<file path="config.mk">
export PLATFORM = ihp-sg13g2
export DESIGN_NAME = neg_thres_ctrl
export DESIGN_NICKNAME = d
export VERILOG_FILES = /design/src/rtl/sauria_neg_pkg.sv /design/src/rtl/popcount_tree.sv /design/src/rtl/neg_thres_ctrl.sv
export SDC_FILE = /design/constraint.sdc
export NUM_CORES = 1
export LEC_CHECK = 0
export ABC_AREA = 1
export BUFFER_PORTS_ARGS = -buffer_cell sg13g2_buf_2
export CAP_MARGIN = 25
export CORE_MARGIN = 20
export CORE_UTILIZATION = 39
export DETAILED_ROUTE_END_ITERATION = 10
export PLACE_DENSITY_LB_ADDON = 0.08
export SLEW_MARGIN = 25
export SYNTH_ARGS = -nofsm -noshare
export SYNTH_HDL_FRONTEND = slang
export SYNTH_SLANG_ARGS = --single-unit
</file>
<file path="constraint.sdc">
create_clock -name i_clk -period 10.64 [get_ports i_clk]
set_input_delay 2.128 -clock i_clk [delete_from_list [all_inputs] [get_ports i_clk]]
set_output_delay 2.128 -clock i_clk [all_outputs]
set_load 0.02 [all_outputs]
</file>
<file path="src/rtl/sauria_neg_pkg.sv">
// Types and constants shared by the negligence-threshold controller and the
// per-PE zero/negligence detectors.
package sauria_neg_pkg;

    typedef enum logic [1:0] {
        IDLE  = 2'd0,
        ACCUM = 2'd1,
        EVAL  = 2'd2
    } neg_ctrl_state_t;

    localparam int RATIO_ONE = 256;
    localparam int TH_W_DEF  = 2;

endpackage

</file>
<file path="src/rtl/popcount_tree.sv">
// Combinational population count built as a balanced binary adder tree.
module popcount_tree #(
    parameter int N_PE = 16
) (
    input  logic [N_PE-1:0]             i_bits,
    output logic [$clog2(N_PE+1)-1:0]   o_cnt
);

    localparam int CNT_W = $clog2(N_PE + 1);

    generate
        if (N_PE == 1) begin : g_leaf
            assign o_cnt = i_bits;
        end else begin : g_split
            localparam int LO_N = N_PE / 2;
            localparam int HI_N = N_PE - LO_N;

            logic [$clog2(LO_N+1)-1:0] lo_cnt;
            logic [$clog2(HI_N+1)-1:0] hi_cnt;

            popcount_tree #(.N_PE(LO_N)) u_lo (
                .i_bits (i_bits[LO_N-1:0]),
                .o_cnt  (lo_cnt)
            );

            popcount_tree #(.N_PE(HI_N)) u_hi (
                .i_bits (i_bits[N_PE-1:LO_N]),
                .o_cnt  (hi_cnt)
            );

            assign o_cnt = CNT_W'(lo_cnt) + CNT_W'(hi_cnt);
        end
    endgenerate

endmodule

</file>
<file path="src/rtl/neg_thres_ctrl.sv">
// Closed-loop controller that steps the shared negligence threshold once per
// window so the measured skip ratio tracks a software target.
module neg_thres_ctrl
    import sauria_neg_pkg::*;
#(
    parameter int N_PE  = 16,
    parameter int TH_W  = TH_W_DEF,
    parameter int WIN_W = 10,
    parameter int HYST  = 8
) (
    input  logic                                i_clk,
    input  logic                                i_rst,
    input  logic                                i_en,
    input  logic                                i_auto,
    input  logic [TH_W-1:0]                     i_thres_manual,
    input  logic [TH_W-1:0]                     i_thres_max,
    input  logic [7:0]                          i_target,
    input  logic [WIN_W-1:0]                    i_win_len,
    input  logic                                i_valid,
    input  logic [N_PE-1:0]                     i_zero_det,
    output logic [TH_W-1:0]                     o_thres,
    output logic                                o_win_done,
    output logic [WIN_W+$clog2(N_PE+1)-1:0]     o_skip_cnt,
    output logic                                o_busy
);

    localparam int CNT_W       = $clog2(N_PE + 1);
    localparam int SKIP_W      = WIN_W + CNT_W;
    localparam int PROD_W      = SKIP_W + 9;
    localparam int RATIO_SHIFT = $clog2(RATIO_ONE);

    function automatic logic [TH_W-1:0] th_min(input logic [TH_W-1:0] a,
                                               input logic [TH_W-1:0] b);
        return (a < b) ? a : b;
    endfunction

    function automatic logic [TH_W-1:0] th_sat_inc(input logic [TH_W-1:0] a,
                                                   input logic [TH_W-1:0] lim);
        return (a >= lim) ? lim : a + TH_W'(1);
    endfunction

    function automatic logic [TH_W-1:0] th_sat_dec(input logic [TH_W-1:0] a);
        return (a == '0) ? '0 : a - TH_W'(1);
    endfunction

    neg_ctrl_state_t    state_q, state_d;
    logic [WIN_W-1:0]   win_cnt_q, win_cnt_d;
    logic [SKIP_W-1:0]  skip_acc_q, skip_acc_d;
    logic [SKIP_W-1:0]  skip_cnt_q, skip_cnt_d;
    logic [TH_W-1:0]    thres_q, thres_d;
    logic               win_done_q, win_done_d;

    logic [CNT_W-1:0]   pop_cnt;
    logic [WIN_W-1:0]   win_eff;
    logic               win_last;
    logic [7:0]         t_lo, t_hi;
    logic [8:0]         t_sum;
    logic [PROD_W-1:0]  total, lhs, lo_bound, hi_bound;

    popcount_tree #(.N_PE(N_PE)) u_popcount (
        .i_bits (i_zero_det),
        .o_cnt  (pop_cnt)
    );

    // Window length 0 behaves as 1; bounds are exact products, never truncated.
    assign win_eff  = (i_win_len == '0) ? WIN_W'(1) : i_win_len;
    assign win_last = (win_cnt_q == win_eff - WIN_W'(1));
    assign t_sum    = {1'b0, i_target} + 9'(HYST);
    assign t_lo     = (i_target > 8'(HYST)) ? i_target - 8'(HYST) : 8'd0;
    assign t_hi     = (t_sum > 9'd255) ? 8'hFF : t_sum[7:0];
    assign total    = PROD_W'(win_eff) * PROD_W'(N_PE);
    assign lhs      = PROD_W'(skip_acc_q) << RATIO_SHIFT;
    assign lo_bound = PROD_W'(t_lo) * total;
    assign hi_bound = PROD_W'(t_hi) * total;

    always_comb begin
        state_d    = state_q;
        win_cnt_d  = win_cnt_q;
        skip_acc_d = skip_acc_q;
        skip_cnt_d = skip_cnt_q;
        thres_d    = thres_q;
        win_done_d = (state_q == EVAL);

        case (state_q)
            IDLE: begin
                win_cnt_d  = '0;
                skip_acc_d = '0;
                if (i_auto) thres_d = th_min(thres_q, i_thres_max);
                if (i_en) state_d = ACCUM;
            end
            ACCUM: begin
                if (!i_en) begin
                    state_d    = IDLE;
                    win_cnt_d  = '0;
                    skip_acc_d = '0;
                end else if (i_valid) begin
                    skip_acc_d = skip_acc_q + SKIP_W'(pop_cnt);
                    win_cnt_d  = win_cnt_q + WIN_W'(1);
                    if (win_last) state_d = EVAL;
                end
            end
            EVAL: begin
                skip_cnt_d = skip_acc_q;
                win_cnt_d  = '0;
                skip_acc_d = '0;
                state_d    = i_en ? ACCUM : IDLE;
                if (i_auto) begin
                    if (lhs < lo_bound)
                        thres_d = th_sat_inc(thres_q, i_thres_max);
                    else if (lhs > hi_bound)
                        thres_d = th_min(th_sat_dec(thres_q), i_thres_max);
                    else
                        thres_d = th_min(thres_q, i_thres_max);
                end
            end
            default: state_d = IDLE;
        endcase

        // Manual mode overrides the threshold in every state.
        if (!i_auto) thres_d = i_thres_manual;
    end

    always_ff @(posedge i_clk) begin
        if (i_rst) begin
            state_q    <= IDLE;
            win_cnt_q  <= '0;
            skip_acc_q <= '0;
            skip_cnt_q <= '0;
            thres_q    <= '0;
            win_done_q <= 1'b0;
        end else begin
            state_q    <= state_d;
            win_cnt_q  <= win_cnt_d;
            skip_acc_q <= skip_acc_d;
            skip_cnt_q <= skip_cnt_d;
            thres_q    <= thres_d;
            win_done_q <= win_done_d;
        end
    end

    assign o_thres    = thres_q;
    assign o_win_done = win_done_q;
    assign o_skip_cnt = skip_cnt_q;
    assign o_busy     = (state_q != IDLE);

endmodule

</file>
* Yosys cells after proc, flatten, opt, wreduce, memory -nomap -nowiden
Index checks and enable logic that the tools add are counted.
** Cells by class
- $mul :: 2
- $add $sub $neg :: 22
- Reduce and logical (&&, ||, !) cells :: 8
- Order comparisons :: 7
- Muxes and demuxes :: 23
- Equal/unequal tests :: 7
** Operator list (number)
- $mul 8x10->18 :: 2
- $mux 10 :: 3
- $mux 15 :: 2
- $pmux 15 s2 :: 1
- $gt 23x22->1 :: 1
- $lt 23x22->1 :: 1
- $mux 2 :: 11
- $pmux 10 s2 :: 1
- $add 1x1->2 :: 8
- $mux 8 :: 2
- $add 15x5->15 :: 1
- $add 2x2->3 :: 4
- $add 10x1->10 const B :: 1
- $eq 10x10->1 :: 1
- $logic_not 10->1 :: 1
- $sub 10x1->10 const B :: 1
- $add 8x4->9 const B :: 1
- $gt 9x8->1 const B :: 1
- $add 3x3->4 :: 2
- $gt 8x4->1 const B :: 1
- $sub 8x4->8 const B :: 1
- $ne 3x3->1 const B :: 2
- $pmux 2 s3 :: 1
- $add 4x4->5 :: 1
- 15 further kinds :: 18
** Word-level totals
- Logic and storage cells :: 75
- Register bits :: 45
- Input port bits :: 43
- Output and inout bits :: 19

* Logic depth before layout (Yosys ltp)
Gate-level depths: netlist (run 1).
- Depth after elaboration :: 9
- Mapped depth :: 53
- Gate-level depth less buffers :: 49

* Modules after synthesis
Synthesis (run 1) repeated with hierarchy kept, for this count alone.
** Unflattened totals
- Cells, all modules :: 1668
- Area, all modules :: 17111.0 um2
** Modules (own cells, without submodules)
- neg_thres_ctrl :: cells an instance 1518, seq. area each 2204.5 um2, times used 1, area each 15797.4 um2
- popcount_tree at u_popcount.g_split.u_hi.g_split.u_hi ... :: cells an instance 12, seq. area each 0.0 um2, times used 4, area each 108.9 um2
- popcount_tree at u_popcount.g_split.u_hi ... :: cells an instance 21, seq. area each 0.0 um2, times used 2, area each 172.4 um2
- popcount_tree at u_popcount.g_split.u_hi.g_split.u_hi.g_split.u_hi ... :: cells an instance 3, seq. area each 0.0 um2, times used 8, area each 27.2 um2
- popcount_tree at u_popcount :: cells an instance 20, seq. area each 0.0 um2, times used 1, area each 199.6 um2
- popcount_tree at u_popcount.g_split.u_hi.g_split.u_hi.g_split.u_hi.g_split.u_hi ... :: cells an instance 1, seq. area each 0.0 um2, times used 16, area each 7.3 um2

* Worst setup path before layout (run 1)
Ideal clock, no wire load.
- Path type :: input to register
- From :: in i_target[4]
- To :: reg thres_q[0], in the netlist o_thres[0]
- Slack :: 5278 ps
- Buffers on the path :: 4
- Arrival :: 5241 ps
- Setup time :: 121 ps
- Cell stages on the path :: 40
- Data required time :: 10519 ps
- Cells stage by stage :: buf_16 > nor2_2 > nand2_1 > nor2_2 > nor2_1 > nor2_2 > buf_8 > nor2b_2 > buf_8 > nand2_1 > xnor2_1 > xor2_1 > xor2_1 > xor2_1 > nand2b_1 > nand3_1 > buf_2 > nand2_1 > (+4 left out) > nand4_1 > nand2_2 > nand2_1 > nand2_2 > nand3_1 > nand2_2 > nand3_1 > nand2_1 > a21oi_1 > nand2_1 > nand2_1 > nand2_1 > a21oi_2 > nor2_1 > nand2b_1 > nand2_2 > nand2_2 > a21oi_2
** Between the ends
- Cells in the longest elaborated chain, start to end :: 9
- Elaborated cells on any way between the ends :: 14
- Those cells by class :: add/sub (2); mul (2); order compare (4); mux (6)
** RTL lines
- start, declared :: RTL line neg_thres_ctrl.sv:17 : input logic [7:0] i_target,
- $add 8x4->9 :: RTL line neg_thres_ctrl.sv:68 : assign t_sum = {1'b0, i_target} + 9'(HYST);
- $gt 9x8->1 :: RTL line neg_thres_ctrl.sv:70 : assign t_hi = (t_sum > 9'd255) ? 8'hFF : t_sum[7:0];
- $mux 8 :: RTL line neg_thres_ctrl.sv:70
- $mul 8x10->18 :: RTL line neg_thres_ctrl.sv:74 : assign hi_bound = PROD_W'(t_hi) * total;
- $gt 23x22->1 :: RTL line neg_thres_ctrl.sv:110 : else if (lhs > hi_bound)
- $mux 2 :: RTL line neg_thres_ctrl.sv:110
- $mux 2 (*) :: RTL line neg_thres_ctrl.sv:108 : if (lhs < lo_bound)
- $pmux 2 s2 (*) :: RTL line neg_thres_ctrl.sv:84 : case (state_q)
- $mux 2 (*) :: RTL line neg_thres_ctrl.sv:120 : if (!i_auto) thres_d = i_thres_manual;
- end signal, assigned :: RTL line neg_thres_ctrl.sv:136 : thres_q <= thres_d;
- end, declared :: RTL line neg_thres_ctrl.sv:50 : logic [TH_W-1:0] thres_q, thres_d;
Every way passes the cells marked *; elsewhere a longest branch is shown, timed or not.
A chain may end at the register's enable or synchronous reset.

* Final worst setup path (run 1)
Same ends and word-level chain as after synthesis.

==> impl_metrics.json, run 1 <==
{
  "nFillCells": 3051,
  "holdBufCountCts": 0,
  "timing.hold.ws_ns": 0.309,
  "postCtsSetupRepairBufs": 0,
  "maxSlewHeadroom_pct": 80.6,
  "cts-resized-gates": 0,
  "hold_violations": 0,
  "rsz0062_at_grt": "false",
  "tightest_slew_ns": 0.488,
  "die_width_um": 251,
  "status": "finished clean",
  "drt_pass1_iterations": 4,
  "cts.sinks": 45,
  "ys_ff_latch": 45,
  "synth_cells": 1694,
  "ys_types": 35,
  "clk_latency_ns": 0.18,
  "ios": 62,
  "fin_tns_setup_ns": 0,
  "powerDensity_nw_per_um2": 60.3,
  "drc": 0,
  "critical_path_class": "input port to flip-flop",
  "crit_path_frequent_cell": "nand3_1",
  "synth_xor_area_share_pct": 17.7,
  "design.core.area_um2": 43900,
  "area_growth_pct": 1.86,
  "synth_area_per_cell_um2": 10.3,
  "final_area_um2": 17800,
  "required_ns": 10.70,
  "clk_pin_slew_ns": 0.03,
  "drive_above_1_share_pct": 10.5,
  "io_buffer_count": 61,
  "muxShareOfSynthArea_pct": 0,
  "wirelength_um": 37500,
  "pre_cts_slack_ns": 4.37,
  "syn_area_um2": 17400,
  "gp_congestion": 0.474,
  "synth-seq-area-share_pct": 12.6,
  "cts_buffer_depth": 2,
  "dr.first_iter.drc_count": 374,
  "synth_compound_area_share_pct": 10.6,
  "cts_buffers": 9,
  "ys_warn_count": 1,
  "synth.top_cell.area_share_pct": 15.0,
  "multi_input_area_um2": 13000,
  "fin_crit_sh_pct": 56.8,
  "yosysTopAreaCell": "nand2_1",
  "die_area_um2": 63200,
  "critPathCaptureType": "flip-flop",
  "clock.fmax_mhz": 165,
  "antenna_cells": 0,
  "hpwlAfterDp_um": 32400,
  "drv_slew": 0,
  "synth-simple-area-share_pct": 46.2,
  "viasPerCell": 5.46,
  "clockRootBuffer": "buf_8",
  "vias": 9747,
  "rows": 55,
  "seq_area_um2": 2200,
  "drv_fanout": 0,
  "grt_first_pass_wirelength_um": 59500,
  "p_leak_uw": 1.66,
  "cts_tree": "done",
  "grt_pass1_vias": 9692,
  "die_y_um": 251,
  "track_usage_pct": 7.99,
  "cp.arrival_ns": 6.10,
  "skew_ns": 0.00475,
  "avgRoutedWirePerCell_um": 21.0,
  "grt_max_degree": 9,
  "path_max_fanout": 6,
  "post_dp_cell_area_um2": 17500,
  "grt_antenna_before_repair": 0,
  "synthTopCellsByArea": "nand2_1 15%, dfrbpq_1 13%, xnor2_1 10%",
  "min_period_ns": 6.04,
  "antenna_left": 0,
  "min_path_type": "flip-flop to flip-flop",
  "maxCapViolCount": 0,
  "setup_viol": 0,
  "overflow": 0,
  "synth_comb_area_leader": "simple AND/OR/NAND/NOR gates",
  "crit_path_start_kind": "input port",
  "fin_util_pct": 40.4,
  "tapCellCount": 0,
  "critPathMaxStageDelay_ns": 0.30,
  "crit_slowest_cell": "nand3_1",
  "start_util_pct": 39.7,
  "fin_nets": 1826,
  "final.setup.worst_slack_ns": 4.60,
  "cts-htree-levels": 3,
  "ir_worst_vdd_mv": 3.88
}
## critical path: cells and delay by family
family / cells / cell delay (ns)
AOI/OAI and AO/OA: 5 / 0.59
buffers and inverters: 2 / 0.29
and+or+nand+nor: 30 / 3.08
## report_power, final
group          total, µW  internal [µW]  switching, µW
clock network        113           63.0           48.7
registers            232            231           1.13
logic                725            296            429
## cell type report
| type | count | area share, % |
|---|---|---|
| clock inverter | 3 | 0.0920 |
| multi-input combinational | 1379 | 73.2 |
| clock buffer | 9 | 1.20 |
| tie | 45 | 1.84 |
| sequential | 45 | 12.4 |
| timing repair buffer | 98 | 4.63 |
| inverter | 205 | 6.62 |
## per-layer routing
| metal | track usage (%) | vias up | part of all wire [%] | wire length (µm) |
|---|---|---|---|---|
| Metal5 | 0 | - | 0 | 0 |
| Metal4 | 0 | 0 | 1.6 | 602 |
| Metal3 | 13.7 | 91 | 45 | 17000 |
| Metal2 | 18.8 | 4223 | 53 | 19800 |
| Metal1 | - | 5433 | - | - |
## kinds of logic after synthesis
family                    after synthesis
DFF                                    45
xor gates and xnor gates              213
buffers and inverters                 269
and+or+nand+nor                       976
AOI/OAI and AO/OA                     190
other                                   1
## stage by stage
step / power (µW) / instances
2_1_floorplan: 858 / 1738
3_3_place_gp: 955 / 1772
3_5_place_dp: 961 / 1772
4_1_cts: 1080 / 1784
5_1_grt: 1180 / 1784
6_report: 1070 / 1784
## registers in the layout (all words and copies together) (netlist names)
signal,count
o_skip_cnt,15
o_thres,2
o_win_done,1
skip_acc_q,15
state_q,2
win_cnt_q,10
## Yosys cell counts (all sizes together)
library cell,number
tiehi,1
nor2,236
nand2b,43
a21oi,108
and2,28
a22oi,9
nand3,156
inv,205
a21o,20
xor2,90
nor3,30
xnor2,123
nor4,3
dfrbpq,45
nor2b,48
o21ai,52
nand4,7
nand3b,6
or2,6
nand2,413
a221oi,1
buf,64
## path summary, 6_finish.rpt
check	to	slack, ns	startpoint	cells after the start
setup / recovery	o_thres[0]$_SDFFE_PP0P_	4.60	i_target[4]	37
hold / removal	win_cnt_q[5]$_SDFFE_PP0P_	0.31	win_cnt_q[5]$_SDFFE_PP0P_	2
setup reg to reg	skip_acc_q[14]$_SDFFE_PP0P_	7.14	skip_acc_q[0]$_SDFFE_PP0P_	33
hold reg to reg	win_cnt_q[5]$_SDFFE_PP0P_	0.31	win_cnt_q[5]$_SDFFE_PP0P_	2
## layout by cell type, fill, tap and decap left out, types with 5 or more instances in the layout
cell type / netlist / layout
a21o_1: 20 / 20
or2_1: 6 / 6
nand3b_1: 6 / 6
inv_2: 18 / 18
nor2_2: 28 / 28
a21oi_2: 6 / 6
xnor2_1: 123 / 123
o21ai_1: 52 / 52
nand2_2: 54 / 54
and2_1: 28 / 28
tiehi: 1 / 45
inv_4: 5 / 5
buf_8: 18 / 9
nor2b_1: 46 / 46
a21oi_1: 102 / 102
a22oi_1: 9 / 9
nor2_1: 208 / 208
nand2_1: 359 / 359
nor3_1: 28 / 28
nand4_1: 7 / 7
inv_1: 182 / 185
buf_2: 9 / 61
buf_1: 21 / 37
xor2_1: 90 / 90
nand2b_1: 42 / 42
nand3_1: 156 / 156
dfrbpq_1: 45 / 45
Note: power is estimated with default switching activity, not from simulation.
==> run 2, diff against run 1 <==
clock period = 5 ns   (was 10.64 ns; I/O delays follow)
==> run 2 against run 1 <==
Cell area grew 1.9%. Setup slack worse by 4.2 ns. Largest power group unchanged. Largest cell class unchanged. Register-to-register slack lost 5.6 ns. Clock power up 110%. Clock skew barely moved. Critical path depth shrank 1. Non-clock buffer count grew 40.
==> impl_metrics.json, run 2 (synthesis results as in run 1) <==
{
  "gp_congestion": 0.472,
  "area_growth_pct": 3.84,
  "hold_violations": 0,
  "rows": 55,
  "path_depth": 36,
  "cts-htree-levels": 3,
  "holdPathEnd": "win_cnt_q[5]$_SDFFE_PP0P_",
  "nFillCells": 3058,
  "timing.hold.ws_ns": 0.306,
  "cp.arrival_ns": 4.64,
  "vias": 9788,
  "clk_pin_slew_ns": 0.03,
  "clk_latency_ns": 0.18,
  "whs_path_depth": 2,
  "drc": 0,
  "start_util_pct": 39.7,
  "drv_fanout": 0,
  "min_period_ns": 4.58,
  "critPathMaxStageDelay_ns": 0.19,
  "drv_slew": 0,
  "overflow": 0,
  "clock.fmax_mhz": 218,
  "die_y_um": 251,
  "required_ns": 5.06,
  "cts_buffers": 9,
  "worstReg2RegStart": "skip_acc_q[0]$_SDFFE_PP0P_",
  "antenna_left": 0,
  "fin_nets": 1866,
  "grt_antenna_before_repair": 0,
  "cts_tree": "done",
  "mostFrequentLayoutCells": "358 x nand2_1, 207 x nor2_1, 185 x inv_1",
  "tapCellCount": 0,
  "cts_buffer_depth": 2,
  "finalNonFillerCells": 1824,
  "clockRootBuffer": "buf_8",
  "skew_ns": 0.00468,
  "viasPerCell": 5.37,
  "r2r-end": "skip_acc_q[14]$_SDFFE_PP0P_",
  "grt_first_pass_wirelength_um": 59800,
  "dr.first_iter.drc_count": 370,
  "maxCapViolCount": 0,
  "die_width_um": 251,
  "ios": 62,
  "path_max_fanout": 8,
  "antenna_cells": 0,
  "die_area_um2": 63200,
  "fin_crit_sh_pct": 91.7,
  "cts.sinks": 45,
  "ir_worst_vdd_mv": 7.87,
  "critPathCaptureType": "flip-flop",
  "wirelength_um": 37600,
  "min_path_type": "flip-flop to flip-flop",
  "avgRoutedWirePerCell_um": 20.6,
  "crit_path_start_kind": "input port",
  "grt_max_degree": 9,
  "io_buffer_count": 61,
  "design.core.area_um2": 43900,
  "holdBufCountCts": 0,
  "tightest_slew_ns": 0.381,
  "drive_above_1_share_pct": 11.1,
  "cp.buffers_inverters": 4,
  "critical_path_class": "input port to flip-flop",
  "grt_pass1_vias": 9871,
  "powerDensity_nw_per_um2": 129,
  "crit_path_frequent_cell": "nand2_2",
  "status": "finished clean",
  "dp.cells": 1797,
  "crit_slowest_cell": "xor2_1",
  "final_common_cell": "nand2_1",
  "ff2ff_setup_slack_ns": 1.49,
  "crit_family": "simple AND/OR/NAND/NOR gates",
  "drt_pass1_iterations": 5,
  "p_leak_uw": 1.64,
  "setup_viol": 0,
  "hpwlAfterDp_um": 32800,
  "maxSlewHeadroom_pct": 84.8,
  "worstHoldStart": "win_cnt_q[5]$_SDFFE_PP0P_",
  "track_usage_pct": 8.00,
  "r2r_cells": 33
}
-- run 2: repair_timing --
action / in CTS / in global routing
setup buffers: 0 / 15
setup endpoints to repair: 0 / 2
gates resized for setup: 0 / 6
-- run 2: layout make-up --
class	instances	area, µm²	area share (%)
Multi-Input combinational cell	1379	13000	71.8
Timing Repair Buffer	138	1160	6.41
Tie cell	45	327	1.80
Clock inverter	3	16.3	0.0902
Sequential cell	45	2200	12.2
Inverter	205	1180	6.50
Clock buffer	9	212	1.17
-- run 2: stage by stage --
| stage | utilization (%) | cell area (µm²) | worst slack [ns] | total power (µW) | setup TNS, ns |
|---|---|---|---|---|---|
| 2_1_floorplan | - | 17700 | 0.766 | 1830 | 0 |
| 3_3_place_gp | 40.3 | 17700 | 0.198 | 2070 | 0 |
| 3_5_place_dp | 40.3 | 17700 | 0.0935 | 2090 | 0 |
| 4_1_cts | 40.9 | 17900 | 0.298 | 2340 | 0 |
| 5_1_grt | 41.2 | 18100 | -0.00288 | 2580 | -0.00288 |
| 6_report | 41.2 | 18100 | 0.416 | 2340 | 0 |
-- run 2: power breakdown --
part | internal, µW | switching (µW)
logic | 664 | 943
clock network | 134 | 102
registers | 491 | 2.16
total | 1290 | 1050
-- run 2: worst register-to-register path: cells and delay by family, from the launching register on --
kind                   cells  stage delay [ns]
flip-flops                 1             0.20
AO/OA/AOI/OAI              2             0.13
buffers and inverters      7             0.58
XOR/XNOR                   7             1.03
AND/OR/NAND/NOR           17             1.47
-- run 2: per-layer routing --
layer | up-vias | track usage, % | wire [µm]
Metal4 | 0 | 0 | 557
Metal1 | 5520 | - | -
Metal3 | 98 | 13.2 | 16500
Metal5 | - | 0 | 0
Metal2 | 4170 | 19.4 | 20500
-- run 2: worst max-delay path by stage --
stage	end	start
finish	o_thres[0]$_SDFFE_PP0P_	i_target[3]
global placement	o_thres[0]$_SDFFE_PP0P_	i_target[3]
detailed placement	o_thres[0]$_SDFFE_PP0P_	i_target[3]
global route	o_thres[0]$_SDFFE_PP0P_	i_target[4]
CTS	o_thres[0]$_SDFFE_PP0P_	i_target[3]
floorplan	o_thres[0]$_SDFFE_PP0P_	i_target[4]
